$ cat src/rtl/fetch_queue_if.sv
// Fetch-queue bus bundle: in-order instruction-memory read port plus the
// valid/ready handshake that presents fetched instructions to decode.
interface fetch_queue_if;
    logic        imem_req;
    logic [31:0] imem_addr;
    logic        imem_rvalid;
    logic [31:0] imem_rdata;
    logic        if_valid;
    logic [31:0] if_instr;
    logic [31:0] if_pc;
    logic        if_ready;

    modport master (
        output imem_req, imem_addr, if_valid, if_instr, if_pc,
        input  imem_rvalid, imem_rdata, if_ready
    );

    modport slave (
        input  imem_req, imem_addr, if_valid, if_instr, if_pc,
        output imem_rvalid, imem_rdata, if_ready
    );
endinterface

$ cat src/rtl/fetch_queue.sv
// Instruction-fetch queue between the PC register and decode, with redirect flush.
// Optional macro FETCH_BYPASS_EN forwards a head response to decode in its arrival cycle.
module fetch_queue #(
    parameter int DEPTH = 2,
    parameter int PTR_W = $clog2(DEPTH)
) (
    input  logic          clk,
    input  logic          rst,
    input  logic [31:0]   pc,
    output logic [31:0]   next_pc,
    output logic          pc_en,
    input  logic          redirect_valid,
    input  logic [31:0]   redirect_pc,
    fetch_queue_if.master bus
);
    localparam int CNT_W  = PTR_W + 1;
    localparam int DROP_W = PTR_W + 2;
    localparam logic [CNT_W-1:0]  DEPTH_C  = CNT_W'(DEPTH);
    localparam logic [DROP_W-1:0] DROP_MAX = {DROP_W{1'b1}};

    logic              alloc_q  [DEPTH];
    logic              alloc_d  [DEPTH];
    logic              filled_q [DEPTH];
    logic              filled_d [DEPTH];
    logic [31:0]       epc_q    [DEPTH];
    logic [31:0]       epc_d    [DEPTH];
    logic [31:0]       einstr_q [DEPTH];
    logic [31:0]       einstr_d [DEPTH];
    logic [PTR_W-1:0]  head_q, head_d, tail_q, tail_d, fill_q, fill_d;
    logic [CNT_W-1:0]  occ_q, occ_d;
    logic [DROP_W-1:0] drop_q, drop_d;

    logic              req_s, fill_ok_s, resp_fill_s, bypass_s, valid_s, pop_s;
    logic [CNT_W-1:0]  unfilled_s;
    logic [DROP_W:0]   drop_sum_s;

    // Count entries whose responses are still outstanding (become stale on redirect).
    always_comb begin
        unfilled_s = {CNT_W{1'b0}};
        for (int i = 0; i < DEPTH; i++) begin
            if (alloc_q[i] && !filled_q[i]) begin
                unfilled_s = unfilled_s + CNT_W'(1);
            end else begin
                unfilled_s = unfilled_s;
            end
        end
    end

    // Request, response-steering and decode-side presentation decisions.
    always_comb begin
        req_s       = rst && !redirect_valid && (occ_q < DEPTH_C);
        fill_ok_s   = alloc_q[fill_q] && !filled_q[fill_q];
        resp_fill_s = bus.imem_rvalid && (drop_q == {DROP_W{1'b0}}) && fill_ok_s;
`ifdef FETCH_BYPASS_EN
        bypass_s    = resp_fill_s && (fill_q == head_q) && !redirect_valid;
        valid_s     = !redirect_valid && ((alloc_q[head_q] && filled_q[head_q]) || bypass_s);
`else
        bypass_s    = 1'b0;
        valid_s     = alloc_q[head_q] && filled_q[head_q];
`endif
        pop_s       = valid_s && bus.if_ready && !redirect_valid;
    end

    assign bus.imem_req  = req_s;
    assign bus.imem_addr = pc;
    assign pc_en         = rst && (req_s || redirect_valid);
    assign next_pc       = !rst ? 32'd0 : (redirect_valid ? redirect_pc : pc + 32'd4);
    assign bus.if_valid  = valid_s;
    assign bus.if_pc     = alloc_q[head_q] ? epc_q[head_q] : 32'd0;
    assign bus.if_instr  = bypass_s ? bus.imem_rdata :
                           (alloc_q[head_q] ? einstr_q[head_q] : 32'd0);

    // Next-state for entries, pointers, occupancy and stale-response count.
    always_comb begin
        for (int i = 0; i < DEPTH; i++) begin
            alloc_d[i]  = alloc_q[i];
            filled_d[i] = filled_q[i];
            epc_d[i]    = epc_q[i];
            einstr_d[i] = einstr_q[i];
        end
        head_d = head_q;
        tail_d = tail_q;
        fill_d = fill_q;
        occ_d  = occ_q;
        drop_d = drop_q;
        drop_sum_s = {1'b0, drop_q} + (DROP_W+1)'(unfilled_s);
        if (bus.imem_rvalid && (drop_sum_s != {(DROP_W+1){1'b0}})) begin
            drop_sum_s = drop_sum_s - (DROP_W+1)'(1);
        end else begin
            drop_sum_s = drop_sum_s;
        end

        if (redirect_valid) begin
            for (int i = 0; i < DEPTH; i++) begin
                alloc_d[i]  = 1'b0;
                filled_d[i] = 1'b0;
                epc_d[i]    = 32'd0;
                einstr_d[i] = 32'd0;
            end
            head_d = {PTR_W{1'b0}};
            tail_d = {PTR_W{1'b0}};
            fill_d = {PTR_W{1'b0}};
            occ_d  = {CNT_W{1'b0}};
            // Stale responses may outlive several redirects; hold at the ceiling rather than wrap.
            drop_d = drop_sum_s[DROP_W] ? DROP_MAX : drop_sum_s[DROP_W-1:0];
        end else begin
            if (req_s) begin
                alloc_d[tail_q]  = 1'b1;
                filled_d[tail_q] = 1'b0;
                epc_d[tail_q]    = pc;
                einstr_d[tail_q] = 32'd0;
                tail_d           = tail_q + PTR_W'(1);
            end else begin
                tail_d = tail_q;
            end

            if (bus.imem_rvalid && (drop_q != {DROP_W{1'b0}})) begin
                drop_d = drop_q - DROP_W'(1);
            end else if (resp_fill_s) begin
                einstr_d[fill_q] = bus.imem_rdata;
                filled_d[fill_q] = 1'b1;
                fill_d           = fill_q + PTR_W'(1);
            end else begin
                drop_d = drop_q;
            end

            // Pop after the fill write so a bypassed head entry is cleared, never kept.
            if (pop_s) begin
                alloc_d[head_q]  = 1'b0;
                filled_d[head_q] = 1'b0;
                epc_d[head_q]    = 32'd0;
                einstr_d[head_q] = 32'd0;
                head_d           = head_q + PTR_W'(1);
            end else begin
                head_d = head_q;
            end

            case ({req_s, pop_s})
                2'b10:   occ_d = occ_q + CNT_W'(1);
                2'b01:   occ_d = occ_q - CNT_W'(1);
                default: occ_d = occ_q;
            endcase
        end
    end

    // State registers with asynchronous active-low clear.
    always_ff @(posedge clk or negedge rst) begin
        if (!rst) begin
            for (int i = 0; i < DEPTH; i++) begin
                alloc_q[i]  <= 1'b0;
                filled_q[i] <= 1'b0;
                epc_q[i]    <= 32'd0;
                einstr_q[i] <= 32'd0;
            end
            head_q <= {PTR_W{1'b0}};
            tail_q <= {PTR_W{1'b0}};
            fill_q <= {PTR_W{1'b0}};
            occ_q  <= {CNT_W{1'b0}};
            drop_q <= {DROP_W{1'b0}};
        end else begin
            for (int i = 0; i < DEPTH; i++) begin
                alloc_q[i]  <= alloc_d[i];
                filled_q[i] <= filled_d[i];
                epc_q[i]    <= epc_d[i];
                einstr_q[i] <= einstr_d[i];
            end
            head_q <= head_d;
            tail_q <= tail_d;
            fill_q <= fill_d;
            occ_q  <= occ_d;
            drop_q <= drop_d;
        end
    end
endmodule

$ cat src/flat_wrapper.sv
// flat-port wrapper written by rule: the top's interface ports become plain ports
module fetch_queue_flat 
#(
    parameter int DEPTH = 2,
    parameter int PTR_W = $clog2(DEPTH)
)
  (clk, rst, pc, next_pc, pc_en, redirect_valid, redirect_pc, bus_imem_req, bus_imem_addr, bus_if_valid, bus_if_instr, bus_if_pc, bus_imem_rvalid, bus_imem_rdata, bus_if_ready);
  fetch_queue_if bus_i ();
  input  logic clk;
  input  logic rst;
  input  logic [31:0] pc;
  output logic [31:0] next_pc;
  output logic pc_en;
  input  logic redirect_valid;
  input  logic [31:0] redirect_pc;
  output wire logic [$bits(bus_i.imem_req)-1:0] bus_imem_req;
  output wire logic [$bits(bus_i.imem_addr)-1:0] bus_imem_addr;
  output wire logic [$bits(bus_i.if_valid)-1:0] bus_if_valid;
  output wire logic [$bits(bus_i.if_instr)-1:0] bus_if_instr;
  output wire logic [$bits(bus_i.if_pc)-1:0] bus_if_pc;
  input wire logic [$bits(bus_i.imem_rvalid)-1:0] bus_imem_rvalid;
  input wire logic [$bits(bus_i.imem_rdata)-1:0] bus_imem_rdata;
  input wire logic [$bits(bus_i.if_ready)-1:0] bus_if_ready;
  assign bus_imem_req = bus_i.imem_req;
  assign bus_imem_addr = bus_i.imem_addr;
  assign bus_if_valid = bus_i.if_valid;
  assign bus_if_instr = bus_i.if_instr;
  assign bus_if_pc = bus_i.if_pc;
  assign bus_i.imem_rvalid = bus_imem_rvalid;
  assign bus_i.imem_rdata = bus_imem_rdata;
  assign bus_i.if_ready = bus_if_ready;
  fetch_queue #(.DEPTH(DEPTH), .PTR_W(PTR_W)) u_core (.clk(clk), .rst(rst), .pc(pc), .next_pc(next_pc), .pc_en(pc_en), .redirect_valid(redirect_valid), .redirect_pc(redirect_pc), .bus(bus_i));
endmodule
$ cat config.mk
export PLATFORM = asap7
export DESIGN_NAME = fetch_queue_flat
export DESIGN_NICKNAME = d
export VERILOG_FILES = /design/src/rtl/fetch_queue_if.sv /design/src/rtl/fetch_queue.sv /design/src/flat_wrapper.sv
export SDC_FILE = /design/constraint.sdc
export NUM_CORES = 1
export LEC_CHECK = 0
export BUFFER_PORTS_ARGS = -buffer_cell BUFx2_ASAP7_75t_R
export CAP_MARGIN = 40
export CELL_PAD_IN_SITES_DETAIL_PLACEMENT = 2
export CELL_PAD_IN_SITES_GLOBAL_PLACEMENT = 2
export CORE_MARGIN = 0.5
export CORE_UTILIZATION = 39
export CORNER = WC
export CTS_CLUSTER_SIZE = 16
export DETAILED_ROUTE_END_ITERATION = 8
export HOLD_SLACK_MARGIN = 5.0
export PLACE_DENSITY_LB_ADDON = 0.3
export SYNTH_ARGS = -nofsm -noshare
export SYNTH_HDL_FRONTEND = slang
export SYNTH_SLANG_ARGS = --single-unit
$ cat constraint.sdc
# times in ps, capacitances in fF
create_clock -name clk -period 1340 [get_ports clk]
set_input_delay 268 -clock clk [delete_from_list [all_inputs] [get_ports clk]]
set_output_delay 268 -clock clk [all_outputs]
set_load 2 [all_outputs]
# Yosys cells after proc, flatten, opt, wreduce, memory -nomap -nowiden
# Index checks and enable logic that the tools add are counted.
[word_totals] register_bits=140 in_bits=101 out_inout_bits=131 wordCells=151
[classes] n_addsub=10 n_lt_le_gt_ge=7 eq_ne=3 mux=73 bitwise=15 n_reduce_logical=30
[op_table] op="64-bit 2-to-1 mux" count=11
[op_table] op="32-bit 2-to-1 mux" count=13
[op_table] op="64-bit bitwise AND" count=3
[op_table] op="64-bit bitwise mux" count=2
[op_table] op="64-bit NOT" count=2
[op_table] op="32-bit demux with 1-bit select" count=3
[op_table] op="32-bit by 3-bit adder with 32-bit output, second input constant" count=1
[op_table] op="2-bit 2-to-1 mux" count=13
[op_table] op="1-bit 2-to-1 mux" count=23
[op_table] op="1-bit logical AND" count=16
[op_table] op="3-bit 2-to-1 mux" count=3
[op_table] op="2-bit nonzero test" count=4
[op_table] op="2-bit bitwise AND" count=3
[op_table] op="2-bit greater-or-equal comparator, second input constant" count=3
[op_table] op="2-bit by 1-bit < comparator with 1-bit output, second input constant" count=3
[op_table] op="1-bit NOT with 2-bit output" count=3
[op_table] op="3-bit nonzero test" count=2
[op_table] op="3-bit by 2-bit adder with 4-bit output" count=1
[op_table] op="1-bit logical NOT" count=4
[op_table] op="4-bit 2-to-1 mux" count=1
[op_table] op="2-bit NOT" count=2
[op_table] op="2-bit OR" count=2
[op_table] op="2-bit one-hot mux with 2 select lines" count=1
[op_table] op="4-bit nonzero test" count=1
[op_table] op="14 further kinds" count=18

# Logic depth before layout (Yosys ltp)
# Gate-level depths: netlist (run 1).
[logic_depth] word_depth=16 depth_mapped=9 ltp_nobuf=9

# Worst setup path before layout (run 1)
# No wires, ideal clock.
[synth_path] path_type="input -> output" start="input port pc[2]" end="output port next_pc[30]" arrival_time_ps=633.7 slack_ps=438.3 cell_stages=8 n_path_buf=2 path_cell_list="BUFx6f -> AND5x2 -> AND4x1 -> BUFx6f -> AND4x2 -> AND4x2 -> XOR2x1 -> OA21x2"
[synth_between] elab_chain_len=3
[synth_lines] item="start, declared" line_no="flat_wrapper.sv:11" rtl="input logic [31:0] pc;"
[synth_lines] item="32-bit by 3-bit adder with 32-bit output" line_no="fetch_queue.sv:67" rtl="assign next_pc = !rst ? 32'd0 : (redirect_valid ? redirect_pc : pc + 32'd4);"
[synth_lines] item="32-bit 2-to-1 mux (2 in a row)" line_no="fetch_queue.sv:67"
[synth_lines] item="end, declared" line_no="flat_wrapper.sv:12" rtl="output logic [31:0] next_pc;"
# Every way passes these cells.

# Final worst setup path (run 1)
# Ends and elaborated chain as after synthesis.

==> impl_metrics.toml, run 1 <==
[synth]
yosysWarnings = 1
syn_area_um2 = 143
synth.distinct_cells = 33
syn_area_per_cell_um2 = 0.127
synth-seq-cells = 140
syn_inst = 1131
synth-seq-area-share = 0.371

[routing]
drt-total-wl_um = 3450
wl_per_cell_um = 2.41
num_vias = 10368
route.detailed.drc = 0
final_antenna_net_count = 0
viasPerCell = 7.25
drtIter0Drc = 185
firstDrtPassIters = 3

[pwr]
power_switching_mw = 0.0735
pwr-share-comb = 0.245
sequentialPowerShare = 0.312
p_leak_nw = 1770
p_per_area_nw_per_um2 = 1420
total_power_mw = 0.224
pwr-share-clk = 0.443
intPower_mw = 0.148
peakVddDrop_v = 0.000644
switching_share = 0.329

[timing]
max_slew.worst_pin.slew_ps = 285
hold_violations = 0
fmax_mhz = 995
slew_headroom = 0.111
slew_violations = 0
holdWs_ps = 101
timing.setup.tns_ps = 0
min_period_ps = 1005
rsz0062_at_grt = "no"
fin_skew_ps = 7.81
post-route-period-util = 0.750
setup_violations = 0
layout_setup_ws_ps = 335

[finish]
fill_cells = 2347
finalNetCount = 1379
area_growth_pct = 10.3
drive_above_1_share = 0.423
regArea_um2 = 53.1
antenna_cells = 0
multiInputGateArea_um2 = 67.4
final_cells = 1430

[place]
hpwl_um = 2280
place_ws_ps = 337
port_buffers = 231
place_congestion = 0.541
dpl.cell_count = 1398

[clocking]
cts_buffers = 17
cts-root-buf = "BUFx4"
clock-sinks = 140
tritoncts = "built"
cts_resized = 0
cts_setup_buffers = 0
clockBufferDepth = 2
cts_hold_buf = 0
htree_num_levels = 4
worst_skew_pair.late_latency_ps = 126
path_clk_slew_ps = 22

[floorplanning]
rows = 70
start_util = 0.396
dieArea_um2 = 406
core_region_area_um2 = 361
ios = 232
die_width_um = 20.2
die_y_um = 20.2

[critical_path]
max_stage_delay_ps = 97
startpoint = "pc[2]"
cp_max_fo = 9
startpoint_type = "input port"
worstPathCellList = "BUFx2 > AND5x2 > AND4x1 > AND4x2 > AND4x2 > XOR2x1 > OA21x2 > BUFx2"
critical_path_buf_inv_count = 2
worstSetupPathType = "in -> out"
r2r-start = "u_core.head_q"
crit_family = "simple AND/OR/NAND/NOR gates"
cp.arrival_ps = 737
cp-end-kind = "output pin"
critPathSlowestCell = "AND4x1"
required_ps = 1072

[run]
drv_cap = 0

[grt]
grt_max_degree = 80
first_global_vias = 10174
grtUsageTotal = 0.103
grt_first_pass_wirelength_um = 5360
overflow = 0

[min_path]
hold_class = "reg -> reg"
hold_start = "u_core.einstr_q[23]"

[run_status]
outcome = "finished, final reports clean"
==> power by group through the flow <==
stage | registers [mW] | clock network (mW) | logic (mW)
after floorplan | 0.0697 | 0 | 0.0459
after global placement | 0.0709 | 0 | 0.0543
final | 0.0697 | 0.0991 | 0.0548
after CTS | 0.0697 | 0.101 | 0.0551
after global routing | 0.0701 | 0.104 | 0.0579
after detailed placement | 0.0710 | 0 | 0.0549
==> worst register-to-register path: cells and delay by family, from the launching register on <==
kind	cells	stage delay, ps
AOI/OAI and AO/OA	3	210
DFF	1	104
and+or+nand+nor	2	121
buffers and inverters	3	372
==> state kept, by name, indices dropped and copies added, names as in the netlist <==
| name | flops |
|---|---|
| u_core.filled_q | 2 |
| u_core.einstr_q | 64 |
| u_core.drop_q | 3 |
| u_core.alloc_q | 2 |
| u_core.head_q | 1 |
| u_core.fill_q | 1 |
| u_core.occ_q | 2 |
| u_core.epc_q | 64 |
| u_core.tail_q | 1 |
==> layout make-up <==
class / instances / area share
Clock buffer: 25 / 0.0303
Clock inverter: 7 / 0.00369
Inverter: 79 / 0.0221
Multi-Input combinational cell: 651 / 0.427
Sequential cell: 140 / 0.336
Tap cell: 140 / 0.0259
Tie cell: 140 / 0.0388
Timing Repair Buffer: 248 / 0.116
==> stage by stage <==
step	utilization	area (um^2)
floorplan	-	149
global placement	0.422	153
detailed placement	0.422	153
CTS	0.437	158
global route	0.437	158
finish	0.437	158
==> metal layers <==
layer | vias up | track usage | wire length [um]
M5 | 0 | 0.0239 | 93
M7 | - | 0 | 0
M6 | 0 | 0 | 0
M1 | 3753 | - | -
M3 | 481 | 0.216 | 1760
M4 | 148 | 0.0247 | 213
M2 | 5986 | 0.238 | 1380
==> cell families (layout without fill, tap and decap cells) <==
family | count (synthesis) | after routing | share of synthesized area
AOI/OAI and AO/OA | 271 | 271 | 0.215
xor gates and xnor gates | 33 | 33 | 0.0375
adders and majority gates | 3 | 3 | 0.00326
buffers and inverters | 339 | 359 | 0.159
DFF | 140 | 140 | 0.371
other | 1 | 140 | 0.000306
and+or+nand+nor | 344 | 344 | 0.214
==> final timing paths <==
check	endpoint	slack, ps	cells past startpoint
worst max-delay path	next_pc[30]	335	8
worst min-delay path	u_core.einstr_q[23]	101	2
worst max register to register	u_core.einstr_q[4]	495	8
worst min register to register	u_core.einstr_q[23]	101	2
max in group asynchronous	u_core.einstr_q[41]	852	3
min in group asynchronous	u_core.epc_q[16]	156	1
==> placed cells by master (no fill, tap or decap), types with 4 or more instances in the layout <==
cell	count
BUFx8	4
NAND2x1	195
BUFx5	4
AND4x2	6
XOR2x2	9
AND3x1	15
AOI21x1	67
INVx1	77
BUFx2	242
AO21x1	9
OA211x2	142
OR2x2	19
AND4x1	8
BUFx10	20
NOR2x1	8
DFFASRHQNx1	140
TIEHIx1	140
AND2x2	18
OA21x2	43
XNOR2x2	19
OR3x1	71
==> synthesized netlist by cell type (all sizes together) <==
library cell	count	area, um^2
AOI21	67	7.81
XNOR2	21	3.40
INV	79	3.46
OA21	43	4.39
XOR2	12	1.97
TIEHI	1	0.0437
OAI21	2	0.233
AO221	1	0.146
OR3	71	6.21
OA31	1	0.219
DFFASRHQN	140	53.1
AO21	11	0.962
OR2	20	1.78
AND4	14	1.52
AND2	18	1.57
AND3	15	1.31
NOR2	8	0.700
OA211	142	16.6
BUF	260	19.3
AND5	3	0.525
FA	1	0.204
OA22	1	0.146
AO32	3	0.350
NAND2	195	17.1
MAJ	2	0.262
Power figures use the tool's default switching activity.
==> run 2, diff against run 1 <==
Settings changed: CORE_UTILIZATION 39 to 32.
Clock period 1340 ps to 830 ps, I/O delays scaled along.
==> run 2 against run 1 <==
Sequential share of layout area down 0.23 points. Non-clock buffer count up 4. Count of clock-buffer cells in the layout unchanged. Clock power up 61%. Clock skew down 0.46 ps. Critical path depth up 1. Die area up 21%. Critical endpoint is now next_pc[20].
==> impl_metrics.toml, run 2 (synthesis results as in run 1) <==
[routing]
drtIter0Drc = 223
num_vias = 10396
drt-total-wl_um = 3630
viasPerCell = 7.17
route.detailed.drc = 0
wl_per_cell_um = 2.50
final_antenna_net_count = 0
firstDrtPassIters = 4

[critical_path]
cp_max_fo = 9
critical_path_buf_inv_count = 3
cp.arrival_ps = 609
worstSetupPathType = "in -> out"
startpoint_type = "input port"
critPathMostFrequentCell = "BUFx2"
r2r_setup_slack_ps = 179
startpoint = "pc[2]"
cp-end-kind = "output pin"
required_ps = 664
worstPathCellList = "BUFx2 > AND5x2 > AND4x1 > BUFx2 > AND4x2 > XNOR2x1 > NAND2x1 > OA211x2 > BUFx2"
crit_family = "simple AND/OR/NAND/NOR gates"
r2r-start = "u_core.head_q"
max_stage_delay_ps = 77
critPathSlowestCell = "AND5x2"

[run_status]
outcome = "finished, final reports clean"

[grt]
grtUsageTotal = 0.0905
grt_first_pass_wirelength_um = 5470
grt_max_degree = 72
first_global_vias = 10113
overflow = 0

[place]
place_ws_ps = 57.9
dpl.cell_count = 1418
port_buffers = 231
place_congestion = 0.545
hpwl_um = 2430

[clocking]
clock-sinks = 140
tritoncts = "built"
cts_buffers = 17
htree_num_levels = 4
path_clk_slew_ps = 23
worst_skew_pair.late_latency_ps = 131
cts_hold_buf = 0
cts_resized = 0
clockBufferDepth = 2
cts-root-buf = "BUFx4"
cts_setup_buffers = 0

[pwr]
p_leak_nw = 1790
total_power_mw = 0.360
peakVddDrop_v = 0.000922
p_per_area_nw_per_um2 = 2270

[finish]
fill_cells = 2615
most-common-layout-cells = "240 x BUFx2, 195 x NAND2x1, 142 x OA211x2, 140 x DFFASRHQNx1, 140 x TIEHIx1"
final_cells = 1450
top_regs = "u_core.einstr_q: 64 flops, u_core.epc_q: 64 flops, u_core.drop_q: 3 flops"
drive_above_1_share = 0.425
layout_commonest_cell = "BUFx2"
antenna_cells = 0
finalNetCount = 1383
area_growth_pct = 11.0

[floorplanning]
dieArea_um2 = 491
core_region_area_um2 = 444
start_util = 0.323
ios = 232
rows = 78
die_y_um = 22.2
die_width_um = 22.2

[timing]
fmax_mhz = 1290
rsz0062_at_grt = "no"
max_slew.worst_pin.slew_ps = 243
timing.setup.tns_ps = 0
slew_headroom = 0.240
setup_violations = 0
layout_setup_ws_ps = 55.3
slew_violations = 0
holdWs_ps = 36.5
post-route-period-util = 0.933
hold_violations = 0
min_period_ps = 775
fin_skew_ps = 7.36

[run]
drv_cap = 0

[min_path]
hold_class = "in -> async"
run 2: report_power, final:
part / internal [mW] / switching, mW
logic: 0.0402 / 0.0465
clock network: 0.0944 / 0.0655
registers: 0.104 / 0.00815
run 2: path summary, 6_finish.rpt:
check                                       to  cells after the start
setup / recovery                   next_pc[20]                      9
hold / removal             u_core.einstr_q[40]                      1
setup reg to reg            u_core.einstr_q[3]                      7
hold reg to reg            u_core.einstr_q[30]                      2
max in group asynchronous     u_core.epc_q[28]                      2
min in group clk           u_core.einstr_q[28]                      3
run 2: layout make-up:
type                       instances  area [um^2]  share of cell area
multi-input combinational        651         67.4               0.424
clock buffer                      25         4.71              0.0296
tie                              140         6.12              0.0385
inverter                          79         3.48              0.0219
timing repair buffer             252         19.1               0.120
tap                              156         4.55              0.0286
sequential                       140         53.1               0.334
clock inverter                     7        0.583             0.00367
run 2: through the flow:
stage | utilization | instance area (um^2)
final | 0.358 | 159
after global routing | 0.358 | 159
after CTS | 0.358 | 159
after detailed placement | 0.347 | 154
after global placement | 0.347 | 154
after floorplan | - | 149
run 2: per-layer routing:
metal,wire length [um],GRT usage,vias to the layer above
M7,0,0,-
M6,0,0,0
M5,126,0.0287,4
M4,242,0.0255,172
M3,1770,0.181,454
M2,1490,0.209,6003
M1,-,-,3763
==> run 3, diff against run 2 <==
==> constraint.sdc (replaced) <==
# times in ps, capacitances in fF
create_clock -name clk -period 830 [get_ports clk]
set_input_delay 83 -clock clk [delete_from_list [all_inputs] [get_ports clk]]
set_output_delay 83 -clock clk [all_outputs]
set_load 2 [all_outputs]
==> run 3 against run 2 <==
Count of clock-buffer cells in the layout rose by 1. First-iteration DRC count fell by 25%. Sequential share of layout area fell by 0.54 points. Sequential cell count unchanged. Worst setup slack better by 98 ps. Die area unchanged. Core utilization rose by 0.59 points. Combinational power is 3.2% higher. Sequential power about the same. Final area up 1.6%.
==> impl_metrics.toml, run 3 (synthesis results as in run 1) <==
[critical_path]
cp-end-kind = "output pin"
cp_max_fo = 33
required_ps = 747
worstSetupPathType = "reg -> out"
startpoint_type = "flop"
cp.arrival_ps = 593

[routing]
final_antenna_net_count = 0
wl_per_cell_um = 2.45
drt-total-wl_um = 3640
viasPerCell = 7.03
drtIter0Drc = 168
route.detailed.drc = 0
firstDrtPassIters = 4
num_vias = 10460

[place]
place_congestion = 0.528
place_ws_ps = 197
dpl.cell_count = 1419
port_buffers = 231
hpwl_um = 2460

[pwr]
switching_share = 0.324
total_power_mw = 0.360
peakVddDrop_v = 0.00118
p_leak_nw = 1830
p_per_area_nw_per_um2 = 2230
pwr-share-clk = 0.436
pwr-share-comb = 0.252
sequentialPowerShare = 0.312
power_switching_mw = 0.117
intPower_mw = 0.242

[clocking]
clock-sinks = 140
tritoncts = "built"
cts_setup_buffers = 0
clockBufferDepth = 2
cts-root-buf = "BUFx4"
worst_skew_pair.late_latency_ps = 127
htree_num_levels = 4
cts_hold_buf = 35
cts_buffers = 17
path_clk_slew_ps = 24

[finish]
final_cells = 1487
finalNetCount = 1423
top_regs = "u_core.einstr_q: 64 flops, u_core.epc_q: 64 flops, u_core.drop_q: 3 flops"
antenna_cells = 0
most-common-layout-cells = "281 x BUFx2, 195 x NAND2x1, 142 x OA211x2, 140 x DFFASRHQNx1, 140 x TIEHIx1"
fin_util = 0.364
drive_above_1_share = 0.441
fill_cells = 2672
area_growth_pct = 12.9
layout_commonest_cell = "BUFx2"

[timing]
timing.setup.tns_ps = 0
slew_headroom = 0.170
slew_violations = 0
hold_violations = 0
fmax_mhz = 1480
post-route-period-util = 0.815
layout_setup_ws_ps = 154
setup_violations = 0
fin_skew_ps = 7.85
max_slew.worst_pin.slew_ps = 266
min_period_ps = 676
rsz0062_at_grt = "no"

[grt]
first_global_vias = 10229
grtUsageTotal = 0.0905
overflow = 0
grt_max_degree = 81
grt_first_pass_wirelength_um = 5510

[floorplanning]
start_util = 0.323
rows = 78
core_region_area_um2 = 444
die_width_um = 22.2
dieArea_um2 = 491
ios = 232
die_y_um = 22.2

[min_path]
hold_class = "in -> reg"

[run_status]
outcome = "finished, final reports clean"

[run]
drv_cap = 0
==> run 3: stage by stage <==
step           hold slack, ps  instance area [um^2]
2_1_floorplan            54.8                   149
5_1_grt                  5.05                   162
3_5_place_dp              102                   153
6_report                 16.2                   162
4_1_cts                  5.68                   161
3_3_place_gp              101                   153
==> run 3: worst max-delay path, cell delays in order, from the launching register on <==
cell         delay (ps)
DFFASRHQNx1         125
NAND2x1              37
OA21x2              108
BUFx5                98
OA211x2              55
BUFx2                35
==> run 3: power groups by stage <==
stage	Sequential (mW)	Clock [mW]	Combinational (mW)
3_5_place_dp	0.114	0	0.0888
5_1_grt	0.113	0.165	0.0967
4_1_cts	0.112	0.160	0.0915
3_3_place_gp	0.114	0	0.0879
6_report	0.112	0.157	0.0909
2_1_floorplan	0.112	0	0.0732
==> run 3: routing by layer <==
layer / routed length (um) / vias to the layer above / GRT usage
M1: - / 3840 / -
M2: 1520 / 5992 / 0.214
M3: 1800 / 467 / 0.184
M4: 206 / 157 / 0.0196
M5: 114 / 4 / 0.0248
M6: 0 / 0 / 0
M7: 0 / - / 0
==> run 3: layout make-up <==
class,count,area [um^2],share of cell area
Clock buffer,26,4.88,0.0302
Clock inverter,3,0.262,0.00162
Inverter,79,3.48,0.0216
Multi-Input combinational cell,651,67.4,0.417
Sequential cell,140,53.1,0.328
Tap cell,156,4.55,0.0282
Tie cell,140,6.12,0.0379
Timing Repair Buffer,292,21.9,0.135
==> run 3: final timing paths <==
kind / from / to / slack, ps / cells after the start
max reg2reg: u_core.head_q / u_core.einstr_q[39] / 214 / 6
max in group asynchronous: rst / u_core.epc_q[58] / 572 / 4
min in group asynchronous: rst / u_core.einstr_q[7] / 31 / 3
max: u_core.head_q / bus_if_pc[26] / 154 / 5
min: pc[11] / u_core.epc_q[11] / 16 / 2
min reg2reg: u_core.einstr_q[38] / u_core.einstr_q[38] / 102 / 2
